[config.mk]
export PLATFORM = ihp-sg13g2
export DESIGN_NAME = mul_station_scheduler
export DESIGN_NICKNAME = d
export VERILOG_FILES = /design/src/rtl/mul_station_scheduler.sv
export SDC_FILE = /design/constraint.sdc
export NUM_CORES = 1
export LEC_CHECK = 0
export ABC_CLOCK_PERIOD_IN_PS = 1560
export BUFFER_PORTS_ARGS = -buffer_cell sg13g2_buf_2
export CAP_MARGIN = 25
export CELL_PAD_IN_SITES_DETAIL_PLACEMENT = 1
export CELL_PAD_IN_SITES_GLOBAL_PLACEMENT = 1
export CORE_AREA = 30 30 168 171
export CTS_BUF_LIST = sg13g2_buf_2
export CTS_CLUSTER_DIAMETER = 30
export CTS_CLUSTER_SIZE = 7
export DETAILED_ROUTE_END_ITERATION = 8
export DIE_AREA = 0 0 198 201
export GPL_TIMING_DRIVEN = 0
export HOLD_SLACK_MARGIN = 0.1
export PLACE_DENSITY = 0.85
export REMOVE_ABC_BUFFERS = 1
export SYNTH_ARGS = -nofsm -noshare
export SYNTH_HDL_FRONTEND = slang
export SYNTH_SLANG_ARGS = --single-unit
[constraint.sdc]
create_clock -name clock -period 1.56 [get_ports clock]
set_input_delay 0.156 -clock clock [delete_from_list [all_inputs] [get_ports clock]]
set_output_delay 0.156 -clock clock [all_outputs]
set_load 0.01 [all_outputs]
[src/rtl/mul_station_scheduler.sv]
// mul_station_scheduler
//   Allocates multiplier/divider stations to ops coming from issue and
//   arbitrates finished station results onto the common data bus.
//
//   Dispatch side (combinational): the lowest-index free station is offered.
//   It is allocated with a one-hot set_occupied pulse when dispatch_valid is
//   high and a station is free.
//
//   Writeback side: a two-state FSM (IDLE/HOLD). Ready results are picked
//   round-robin and latched into hold_index/hold_value. They are presented
//   on the bus until granted. A grant releases the station with
//   reset_occupied and can capture the next winner in the same cycle.
//
// Ports
//   clock, reset            clock; synchronous active-high reset
//   dispatch_valid/ready    issue handshake
//   dispatch_station        station index being allocated
//   set_occupied            one-hot allocate pulse
//   station_occupied        per-station occupied flags
//   station_result_ready    per-station result-ready flags
//   station_result          flat results, station k at [k*SIZE +: SIZE]
//   bus_request/grant       common data bus handshake
//   bus_source/bus_value    held station index and result
//   reset_occupied          release pulse (one-hot on grant, all ones on flush)
//   flush                   mispredict flush, releases every station
//   stall_count             (MUL_SCHEDULER_STALL_COUNT_EN only) saturating
//                           count of cycles with bus_request && !bus_grant
//
// Optional feature macro: MUL_SCHEDULER_STALL_COUNT_EN
module mul_station_scheduler #(
    parameter int STATION_COUNT      = 4,
    parameter int STATION_INDEX_SIZE = 2,
    parameter int SIZE               = 32
) (
    input  logic                          clock,
    input  logic                          reset,
    input  logic                          dispatch_valid,
    output logic                          dispatch_ready,
    output logic [STATION_INDEX_SIZE-1:0] dispatch_station,
    output logic [STATION_COUNT-1:0]      set_occupied,
    input  logic [STATION_COUNT-1:0]      station_occupied,
    input  logic [STATION_COUNT-1:0]      station_result_ready,
    input  logic [STATION_COUNT*SIZE-1:0] station_result,
    output logic                          bus_request,
    input  logic                          bus_grant,
    output logic [STATION_INDEX_SIZE-1:0] bus_source,
    output logic [SIZE-1:0]               bus_value,
    output logic [STATION_COUNT-1:0]      reset_occupied,
    input  logic                          flush
`ifdef MUL_SCHEDULER_STALL_COUNT_EN
    ,
    output logic [15:0]                   stall_count
`endif
);

    typedef enum logic {IDLE, HOLD} state_t;

    state_t                        state, state_next;
    logic [STATION_INDEX_SIZE-1:0] hold_index, hold_index_next;
    logic [SIZE-1:0]               hold_value, hold_value_next;
    logic [STATION_INDEX_SIZE-1:0] rr_pointer, rr_pointer_next;

    // ---------------- dispatch ----------------
    logic                          any_free;
    logic [STATION_INDEX_SIZE-1:0] free_index;

    // Descending scan so the last hit (lowest index) wins.
    always_comb begin
        any_free   = 1'b0;
        free_index = '0;
        for (int k = STATION_COUNT - 1; k >= 0; k--) begin
            if (!station_occupied[k]) begin
                any_free   = 1'b1;
                free_index = STATION_INDEX_SIZE'(k);
            end
        end
    end

    assign dispatch_ready   = any_free && !flush && !reset;
    assign dispatch_station = free_index;

    always_comb begin
        set_occupied = '0;
        if (dispatch_valid && dispatch_ready)
            set_occupied[free_index] = 1'b1;
    end

    // ---------------- writeback arbitration ----------------
    logic [STATION_COUNT-1:0]      candidates;
    logic                          found;
    logic [STATION_INDEX_SIZE-1:0] winner;
    logic [STATION_INDEX_SIZE-1:0] probe;
    int                            sum;

    // The held station is already on its way out, so it must not win again.
    always_comb begin
        candidates = station_result_ready & station_occupied;
        if (state == HOLD)
            candidates[hold_index] = 1'b0;
    end

    // Round-robin search from rr_pointer. The explicit wrap keeps this
    // correct for station counts that are not a power of two.
    always_comb begin
        found  = 1'b0;
        winner = '0;
        sum    = 0;
        probe  = '0;
        for (int i = 0; i < STATION_COUNT; i++) begin
            sum = int'(rr_pointer) + i;
            if (sum >= STATION_COUNT)
                sum = sum - STATION_COUNT;
            probe = STATION_INDEX_SIZE'(sum);
            if (!found && candidates[probe]) begin
                found  = 1'b1;
                winner = probe;
            end
        end
    end

    always_comb begin
        state_next      = state;
        hold_index_next = hold_index;
        hold_value_next = hold_value;
        rr_pointer_next = rr_pointer;
        reset_occupied  = '0;
        if (reset) begin
            // State is cleared by the register block; stations reset themselves.
        end else if (flush) begin
            reset_occupied = '1;
            state_next     = IDLE;
        end else begin
            case (state)
                IDLE: begin
                    if (found) begin
                        state_next      = HOLD;
                        hold_index_next = winner;
                        hold_value_next = station_result[int'(winner)*SIZE +: SIZE];
                        rr_pointer_next = (int'(winner) == STATION_COUNT - 1) ?
                                          '0 : STATION_INDEX_SIZE'(int'(winner) + 1);
                    end
                end
                HOLD: begin
                    if (bus_grant) begin
                        reset_occupied[hold_index] = 1'b1;
                        if (found) begin
                            hold_index_next = winner;
                            hold_value_next = station_result[int'(winner)*SIZE +: SIZE];
                            rr_pointer_next = (int'(winner) == STATION_COUNT - 1) ?
                                              '0 : STATION_INDEX_SIZE'(int'(winner) + 1);
                        end else begin
                            state_next = IDLE;
                        end
                    end
                end
                default: state_next = IDLE;
            endcase
        end
    end

    always_ff @(posedge clock) begin
        if (reset) begin
            state      <= IDLE;
            hold_index <= '0;
            hold_value <= '0;
            rr_pointer <= '0;
        end else begin
            state      <= state_next;
            hold_index <= hold_index_next;
            hold_value <= hold_value_next;
            rr_pointer <= rr_pointer_next;
        end
    end

    // Bus outputs come straight from the hold registers. They are masked
    // while reset is high so a result held mid-operation never leaks out.
    assign bus_request = (state == HOLD) && !reset;
    assign bus_source  = bus_request ? hold_index : '0;
    assign bus_value   = bus_request ? hold_value : '0;

`ifdef MUL_SCHEDULER_STALL_COUNT_EN
    always_ff @(posedge clock) begin
        if (reset || flush)
            stall_count <= '0;
        else if (bus_request && !bus_grant && stall_count != 16'hFFFF)
            stall_count <= stall_count + 16'd1;
    end
`endif

endmodule

==> results of run 1 <==
[per-stage QoR]
stage          TNS (ps)  std cells    util  hold slack, ps  area, µm²
2_1_floorplan   -113060        508       -           208.7       6501
3_3_place_gp    -182020        694  0.4250           341.7       8188
6_report          -3102        846  0.5687           149.5      10960
4_1_cts          -20.05        814  0.5070           136.0       9769
5_1_grt           -6217        846  0.5687           130.6      10960
3_5_place_dp     -15160        785  0.4593           352.9       8849
[where the power goes]
group / total, mW / internal (mW) / switching (mW)
Sequential: 1.42 / 1.39 / 0.0313
Combinational: 1.15 / 0.661 / 0.485
Clock: 0.376 / 0.120 / 0.256
Total: 2.94 / 2.17 / 0.772
[routing by layer]
layer | vias up | wire length (µm) | track usage | share of wire
Metal1 | 2514 | - | - | -
Metal2 | 2440 | 15610 | 0.2282 | 0.53
Metal3 | 195 | 12290 | 0.1417 | 0.42
Metal4 | 2 | 1398 | 0.002720 | 0.048
Metal5 | - | 2 | 0 | 0.000068
[repair_timing]
| action | 4_1_cts | 5_1_grt |
|---|---|---|
| endpoints found under the setup margin | 50 | 51 |
| setup buffers | 22 | 35 |
| resized for setup | 143 | 103 |
| hold buffers | 1 | 0 |
| pin swaps | 30 | 60 |
| cloned | 0 | 0 |
| hold endpoints to repair | 1 | 0 |
[cell families after synthesis]
family | after synthesis | synth area share
AOI/OAI and AO/OA | 150 | 0.2684
xor gates and xnor gates | 1 | 0.001988
buffers and inverters | 134 | 0.1991
DFF | 37 | 0.2483
muxes | 2 | 0.005219
other | 1 | 0.0009941
and+or+nand+nor | 209 | 0.2761
[state kept, by name, summed over array words and instances (netlist names)]
register and count:
hold_index 2, hold_value 32, state 1, rr_pointer 2
[cell type report]
cell class	count	area, µm²	area share
clock inverters	3	16.33	0.001490
inverters	72	391.9	0.03577
flip-flops and latches	37	1818	0.1659
tie cells	37	268.5	0.02451
clock buffers	9	81.65	0.007452
multi-input cells	362	4044	0.3691
repair buffers	326	4336	0.3958
[synthesized netlist by cell type, types with 2 or more instances]
master and instances:
nand2_1 7, buf_2 19, nor3_1 4, buf_4 12, buf_16 3, buf_8 23
nand3b_1 3, a21o_1 64, and2_1 74, dfrbpq_1 37, nor2b_1 4, and3_1 3
a21oi_1 12, a221oi_1 65, buf_1 5, inv_1 72, nand2_2 2, nand2b_1 3
o21ai_1 4, or3_1 32, a22oi_1 4, nand3_1 69, nor2_1 6
[worst max-delay path by stage]
stage                                           from                          end  slack, ps  cells after the start
after floorplan           hold_index[0]$_SDFFE_PP0P_   hold_value[0]$_SDFFE_PP0P_      -3330                      6
after global placement    hold_index[0]$_SDFFE_PP0P_   hold_value[0]$_SDFFE_PP0P_      -4860                      6
after detailed placement  hold_index[0]$_SDFFE_PP0P_  hold_value[24]$_SDFFE_PP0P_       -570                     10
after CTS                 hold_index[0]$_SDFFE_PP0P_  hold_value[21]$_SDFFE_PP0P_        -10                     10
after global routing      hold_index[0]$_SDFFE_PP0P_   hold_value[2]$_SDFFE_PP0P_       -220                     11
final                               state$_SDFF_PP0_  hold_value[12]$_SDFFE_PP0P_       -130                     11
[critical path: cells and delay by family (launching register included)]
family / cells / cell delay [ps]
AOI/OAI and AO/OA: 2 / 250
buffers and inverters: 5 / 430
DFF: 1 / 220
and+or+nand+nor: 4 / 680
==> results.cfg, run 1 <==
[critical_path]
r2r_setup_slack_ps = -130
crit_type = register to register
start_kind = register
r2r-start = state$_SDFF_PP0_
reg2regPathDepth = 11
worstPathCellList = buf_8 -> nand3b_1 -> a22oi_1 -> nand3b_1 -> nand3_1 -> buf_2 -> buf_8 -> buf_16 -> buf_16 -> a221oi_1 -> or3_1
cp_max_fo = 8
cp_slowest_stage_delay_ps = 220
crit_slowest_cell = dfrbpq_2
crit_arrival_ps = 1840
end_kind = register
timing.rr.end = hold_value[12]$_SDFFE_PP0P_
crit_required_ps = 1710

[clock_network]
cts-root-buf = buf_2
cts_tree = built
clockBufferDepth = 2
htreeDepth = 3
clk_pin_slew_ps = 80
clk_latency_ps = 270
cts_buffers = 9
clock-sinks = 37

[floorplan]
die-width_um = 198
nWellTaps = 0
placementRows = 37
pin_count = 187
die_y_um = 201
dieArea_um2 = 39800
initial_core_util = 0.3789
core_um2 = 19270

[timing]
post-route-period-util = 1.083
rsz0062_at_grt = true
hold_viol = 0
drv_slew = 0
drv_fanout = 0
finalSetupViolations = 32
max_slew.worst_pin.slew_ps = 222.7
fmax_ghz = 0.5916
finClkSkew_ps = 12.48
fin_ws_ps = -130.2
maxSlewHeadroom = 0.9112
period_needed_ps = 1690

[finish]
final_common_cell = buf_2
most-common-layout-cells = buf_2 (214), inv_1 (75), and2_1 (72)
num_antenna_cells = 0
drive_gt1_frac = 0.3652
nNetsFinal = 986
syn2layout_area_growth_pct = 50.08
fillers = 1416

[hold_path]
min-delay-start = bus_grant
min_to = state$_SDFF_PP0_
min_path_type = primary input to register
hold_depth = 4

[global_route]
grt_max_degree = 9
grt_pass1_wl_um = 40000
grt_usage = 0.09066
antenna_found_initial = 0
grt-ovfl-total = 0
grt_pass1_vias = 5171

[logic_synthesis]
yosysSeqAreaShare = 0.2483
synth_top_cell_by_area = dfrbpq_1
yosys.area.top_type_share = 0.2483
synth.distinct_cells = 30
yosys_warnings = 1
mappedNetlistArea_um2 = 7301
ys_ff_latch = 37
synth_cells = 534
syn_avg_cell_area_um2 = 13.67
synthFlopType = dfrbpq_1
synth.area.top_cells = dfrbpq_1 (25%), a221oi_1 (13%), a21o_1 (11%), and2_1 (9.2%), nand3_1 (8.6%)

[route]
ant_nets = 0
routedWlPerCell_um = 34.63
drt_iter0_drc = 374
drc_errors = 0
viasPerCell = 6.089
vias = 5151
wl_um = 29300
dr.pass1.iters = 4

[pwr]
power_density_nw_per_um2 = 268.5
vdd_drop_max_uv = 2780
p_leak_nw = 511.9
finalPower_mw = 2.942

[status]
status = complete, but fails checks
violations = negative setup slack

[job]
max-cap-violations = 0

[placement]
portBuffers = 186
place_ws_ps = -566.0
dp_hpwl_um = 22140
gp_congestion = 0.6077
Power figures use the tool's default switching activity.
==> run 2, diff against run 1 <==
- CORE_AREA: 30 30 168 171 -> 18 18 156 159
- DIE_AREA: 0 0 198 201 -> 0 0 174 177
==> run 2 against run 1 <==
  * The run still ends with negative setup slack unresolved
  * Cell count fell by 0.47%
  * Non-clock buffer count fell by 4
  * Largest power group unchanged
  * Critical endpoint is now hold_value[7]$_SDFFE_PP0P_
  * First-iteration DRC count rose by 2.4%
  * Combinational power fell by 3%
  * Cell area fell by 0.30%
  * Sequential power barely moved
  * Total power fell by 1.3%
  * Sequential cell count did not move
  * Sequential share of layout area barely moved
  * Global-route usage rose by 1.8 points
  * Clock-buffer cell count did not move
  * Critical path type unchanged
  * Wire length fell by 5.2%
==> results.cfg, run 2 (synthesized netlist as in run 1, its figures left out) <==
[critical_path]
cp_max_fo = 8
r2r-start = hold_index[0]$_SDFFE_PP0P_
start_kind = register
crit_required_ps = 1720
crit_arrival_ps = 1860
crit_path_start = hold_index[0]$_SDFFE_PP0P_
crit_type = register to register
end_kind = register

[finish]
most-common-layout-cells = buf_2 (215), inv_1 (75), and2_1 (74)
syn2layout_area_growth_pct = 49.63
largest_reg_flops = 32
fillers = 1414
largestRegisters = hold_value (32), hold_index (2), rr_pointer (2)
stdcell_count = 842
largest_register = hold_value
nNetsFinal = 982
drive_gt1_frac = 0.3622
final_common_cell = buf_2
num_antenna_cells = 0

[hold_path]
min-delay-start = flush
min_path_type = primary input to register

[clock_network]
cts-root-buf = buf_2
clockBufferDepth = 2
clk_latency_ps = 280
htreeDepth = 3
clk_pin_slew_ps = 80
clock-sinks = 37
cts_buffers = 9
cts_tree = built

[timing]
maxSlewHeadroom = 0.9101
rsz0062_at_grt = true
drv_slew = 0
finClkSkew_ps = 17.29
max_slew.worst_pin.slew_ps = 225.5
setup_total_negative_slack_ps = -1969
drv_fanout = 0
fin_ws_ps = -136.0
fmax_ghz = 0.5896
period_needed_ps = 1696
post-route-period-util = 1.087
finalSetupViolations = 32
hold_viol = 0

[global_route]
grt-ovfl-total = 0
antenna_found_initial = 0
grt_pass1_wl_um = 37990
grt_usage = 0.1089
grt_max_degree = 9
grt_pass1_vias = 5147

[placement]
place_inst = 786
portBuffers = 186
gp_congestion = 0.5636
dp_hpwl_um = 19620

[route]
viasPerCell = 6.209
wl_um = 27780
ant_nets = 0
dr.pass1.iters = 4
drc_errors = 0
routedWlPerCell_um = 33.00
drt_iter0_drc = 383
vias = 5228

[status]
status = complete, but fails checks
violations = negative setup slack

[pwr]
p_leak_nw = 517.7
vdd_drop_max_uv = 3017
power_density_nw_per_um2 = 265.9

[floorplan]
initial_core_util = 0.3789
nWellTaps = 0
placementRows = 37
die_y_um = 177
die-width_um = 174
pin_count = 187
core_um2 = 19270
dieArea_um2 = 30800

[job]
max-cap-violations = 0
==> run 2: cell count changes in the layout (fill, tap and decap cells not counted), sizes merged <==
cell / change
buf: -4
==> run 2: path summary, 6_finish.rpt <==
check	slack (ps)	depth (start not counted)	end
worst max-delay path	-140	12	hold_value[7]$_SDFFE_PP0P_
worst min register to register	400	2	hold_value[31]$_SDFFE_PP0P_
worst max register to register	-140	12	hold_value[7]$_SDFFE_PP0P_
worst min-delay path	150	3	state$_SDFF_PP0_
==> run 2: timing repair <==
action	4_1_cts	5_1_grt
endpoints found under the setup margin	50	59
setup buffers	29	24
pin swaps	45	65
endpoints found under the hold margin	1	0
hold buffers	1	0
gates resized for setup	140	99
==> run 2: layout make-up <==
type | instances | area [µm²] | area share
timing repair buffer | 322 | 4302 | 0.3938
multi-input combinational | 362 | 4046 | 0.3704
sequential | 37 | 1818 | 0.1664
inverter | 72 | 391.9 | 0.03587
tie | 37 | 268.5 | 0.02458
clock buffer | 9 | 81.65 | 0.007474
clock inverter | 3 | 16.33 | 0.001495
==> run 2: report_power, final <==
group,internal (mW),switching [mW]
Clock,0.120,0.252
Combinational,0.626,0.485
Sequential,1.39,0.0329
Total,2.13,0.770
==> run 2: routing by layer <==
| metal | GRT usage | routed length [µm] |
|---|---|---|
| Metal4 | 0.002092 | 1317 |
| Metal5 | 0 | 0 |
| Metal3 | 0.1595 | 11430 |
| Metal2 | 0.2917 | 15030 |
==> run 2: per-stage QoR <==
step	instance area, µm²	worst slack, ps	util	hold slack (ps)	power, mW
after floorplan	6501	-3334	-	208.7	1.857
after global placement	8188	-4836	0.4250	336.4	2.120
after detailed placement	8856	-614.9	0.4596	359.0	2.146
after CTS	9945	-59.10	0.5162	118.1	2.706
after global routing	10920	-250.1	0.5670	131.0	3.033
final	10920	-136.0	0.5670	146.9	2.905
==> run 2: worst max-delay path, stage by stage (launching register included) <==
cell	delay [ps]
dfrbpq_2	210
buf_8	80
buf_1	70
nor2b_2	100
nand2_1	80
a221oi_1	170
buf_4	180
buf_8	90
buf_16	70
buf_16	70
nand3_1	120
a221oi_1	200
or3_1	130
==> run 3, diff against run 2 <==
- SKIP_LAST_GASP: not set -> 1
==> run 3 against run 2 <==
  * The run still ends with negative setup slack unresolved
  * Fmax down 3.3%
  * Total power down 3.5%
  * Cell area shrank 4.9%
  * Clock skew is 2.7 ps higher
  * Utilization down 2.8 points
  * Combinational power is 8% lower
  * Setup slack got worse by 59 ps
  * Cell count up 0.48%
  * Clock-buffer cell count is the same
  * Sequential cell count unchanged
  * Register-to-register slack worse by 60 ps
  * Critical path type unchanged
  * Critical endpoint is now hold_value[20]$_SDFFE_PP0P_
  * Largest cell class is now multi-input gates
==> results.cfg, run 3 (synthesized netlist as in run 1, its figures left out) <==
[status]
status = complete, but fails checks
violations = negative setup slack

[global_route]
grt-ovfl-total = 0
grt_usage = 0.1092
grt_pass1_vias = 5172
grt_pass1_wl_um = 37930
antenna_found_initial = 0
grt_max_degree = 9

[finish]
largestRegisters = hold_value (32), hold_index (2), rr_pointer (2)
most-common-layout-cells = buf_2 (221), inv_1 (75), and2_1 (73)
syn2layout_area_growth_pct = 42.35
largest_register = hold_value
nNetsFinal = 986
final_common_cell = buf_2
drive_gt1_frac = 0.3440
fin_area_um2 = 10390
num_antenna_cells = 0
largest_reg_flops = 32

[clock_network]
clk_latency_ps = 270
clockBufferDepth = 2
clk_pin_slew_ps = 80
cts-root-buf = buf_2
htreeDepth = 3
cts_buffers = 9
clock-sinks = 37
cts_tree = built

[timing]
fin_ws_ps = -194.7
hold_viol = 0
drv_slew = 0
period_needed_ps = 1755
fin_hold_ws_ps = 157.3
drv_fanout = 0
max_slew.worst_pin.slew_ps = 249.4
rsz0062_at_grt = true
maxSlewHeadroom = 0.9005
finalSetupViolations = 35
post-route-period-util = 1.125
fmax_ghz = 0.5699
finClkSkew_ps = 19.99

[critical_path]
end_kind = register
crit_required_ps = 1700
cp_max_fo = 8
start_kind = register
crit_arrival_ps = 1900
crit_type = register to register

[pwr]
p_sw_mw = 0.7426
p_clk_frac = 0.129
comb_power_share = 0.363
vdd_drop_max_uv = 3366
sw_frac_of_total = 0.2649
p_leak_nw = 532.6
seq_power_share = 0.507
intPower_mw = 2.061
power_density_nw_per_um2 = 269.8

[route]
vias = 5190
viasPerCell = 6.135
ant_nets = 0
drt_iter0_drc = 398
wl_um = 26950
drc_errors = 0
dr.pass1.iters = 4
routedWlPerCell_um = 31.86

[placement]
gp_congestion = 0.5636
place_ws_ps = -614.9
portBuffers = 186
dp_hpwl_um = 19620
dpl_cell_area_um2 = 8856

[floorplan]
die_y_um = 177
core_um2 = 19270
nWellTaps = 0
placementRows = 37
initial_core_util = 0.3789
pin_count = 187
dieArea_um2 = 30800
die-width_um = 174

[job]
max-cap-violations = 0

[hold_path]
min_path_type = primary input to register
## run 3: changes by cell type in the layout (fill, tap and decap cells not counted), moves of 4 or more
| cell | change |
|---|---|
| buf_1 | +19 |
| buf_8 | -16 |
| buf_4 | +4 |
| buf_2 | +6 |
| buf_16 | -9 |
## run 3: through the flow
| step | power [mW] | utilization | instances | setup TNS, ps |
|---|---|---|---|---|
| 2_1_floorplan | 1.857 | - | 508 | -113060 |
| 3_3_place_gp | 2.120 | 0.4250 | 694 | -177080 |
| 3_5_place_dp | 2.146 | 0.4596 | 786 | -14090 |
| 4_1_cts | 2.686 | 0.5126 | 822 | -425.9 |
| 5_1_grt | 2.940 | 0.5394 | 846 | -7021 |
| 6_report | 2.804 | 0.5394 | 846 | -3822 |
## run 3: path summary, 6_finish.rpt
path / from / endpoint / slack, ps / depth (start not counted)
max reg2reg: hold_index[0]$_SDFFE_PP0P_ / hold_value[20]$_SDFFE_PP0P_ / -190 / 12
min: flush / state$_SDFF_PP0_ / 160 / 3
min reg2reg: rr_pointer[0]$_SDFFE_PP0P_ / rr_pointer[0]$_SDFFE_PP0P_ / 380 / 2
max: hold_index[0]$_SDFFE_PP0P_ / hold_value[20]$_SDFFE_PP0P_ / -190 / 12
## run 3: cell type report
cell class | instances | area, µm²
sequential | 37 | 1818
inverter | 72 | 391.9
timing repair buffer | 326 | 3767
tie | 37 | 268.5
clock buffer | 9 | 81.65
multi-input combinational | 362 | 4050
fill | 1450 | 8874
clock inverter | 3 | 16.33
## run 3: power by group through the flow
stage,logic (mW),clock network [mW],registers [mW]
after floorplan,0.424,0,1.43
after global placement,0.679,0,1.44
after detailed placement,0.705,0,1.44
after CTS,0.894,0.374,1.42
after global routing,1.09,0.421,1.43
final,1.02,0.363,1.42
## run 3: layer usage
| layer | vias up | global-route usage | routed length, µm |
|---|---|---|---|
| Metal1 | 2509 | - | - |
| Metal2 | 2458 | 0.2925 | 14550 |
| Metal3 | 219 | 0.1597 | 10990 |
| Metal4 | 4 | 0.002242 | 1373 |
| Metal5 | - | 0 | 38 |
## run 3: what timing repair did
action                     CTS  global route
setup buffers               29            29
setup endpoints to repair   50            51
hold buffers                 1             0
hold endpoints to repair     1             0
pin swaps                   43            55
resized for setup          135            51
## run 3: worst max-delay path, stage by stage, from the launching register on
cell      delay [ps]
dfrbpq_2         200
buf_8             90
buf_1             70
nor2b_2          100
nand2_1          110
a221oi_1         190
buf_4            180
buf_1            100
buf_8             90
buf_2            100
nand3_1          100
a221oi_1         190
or3_1            120
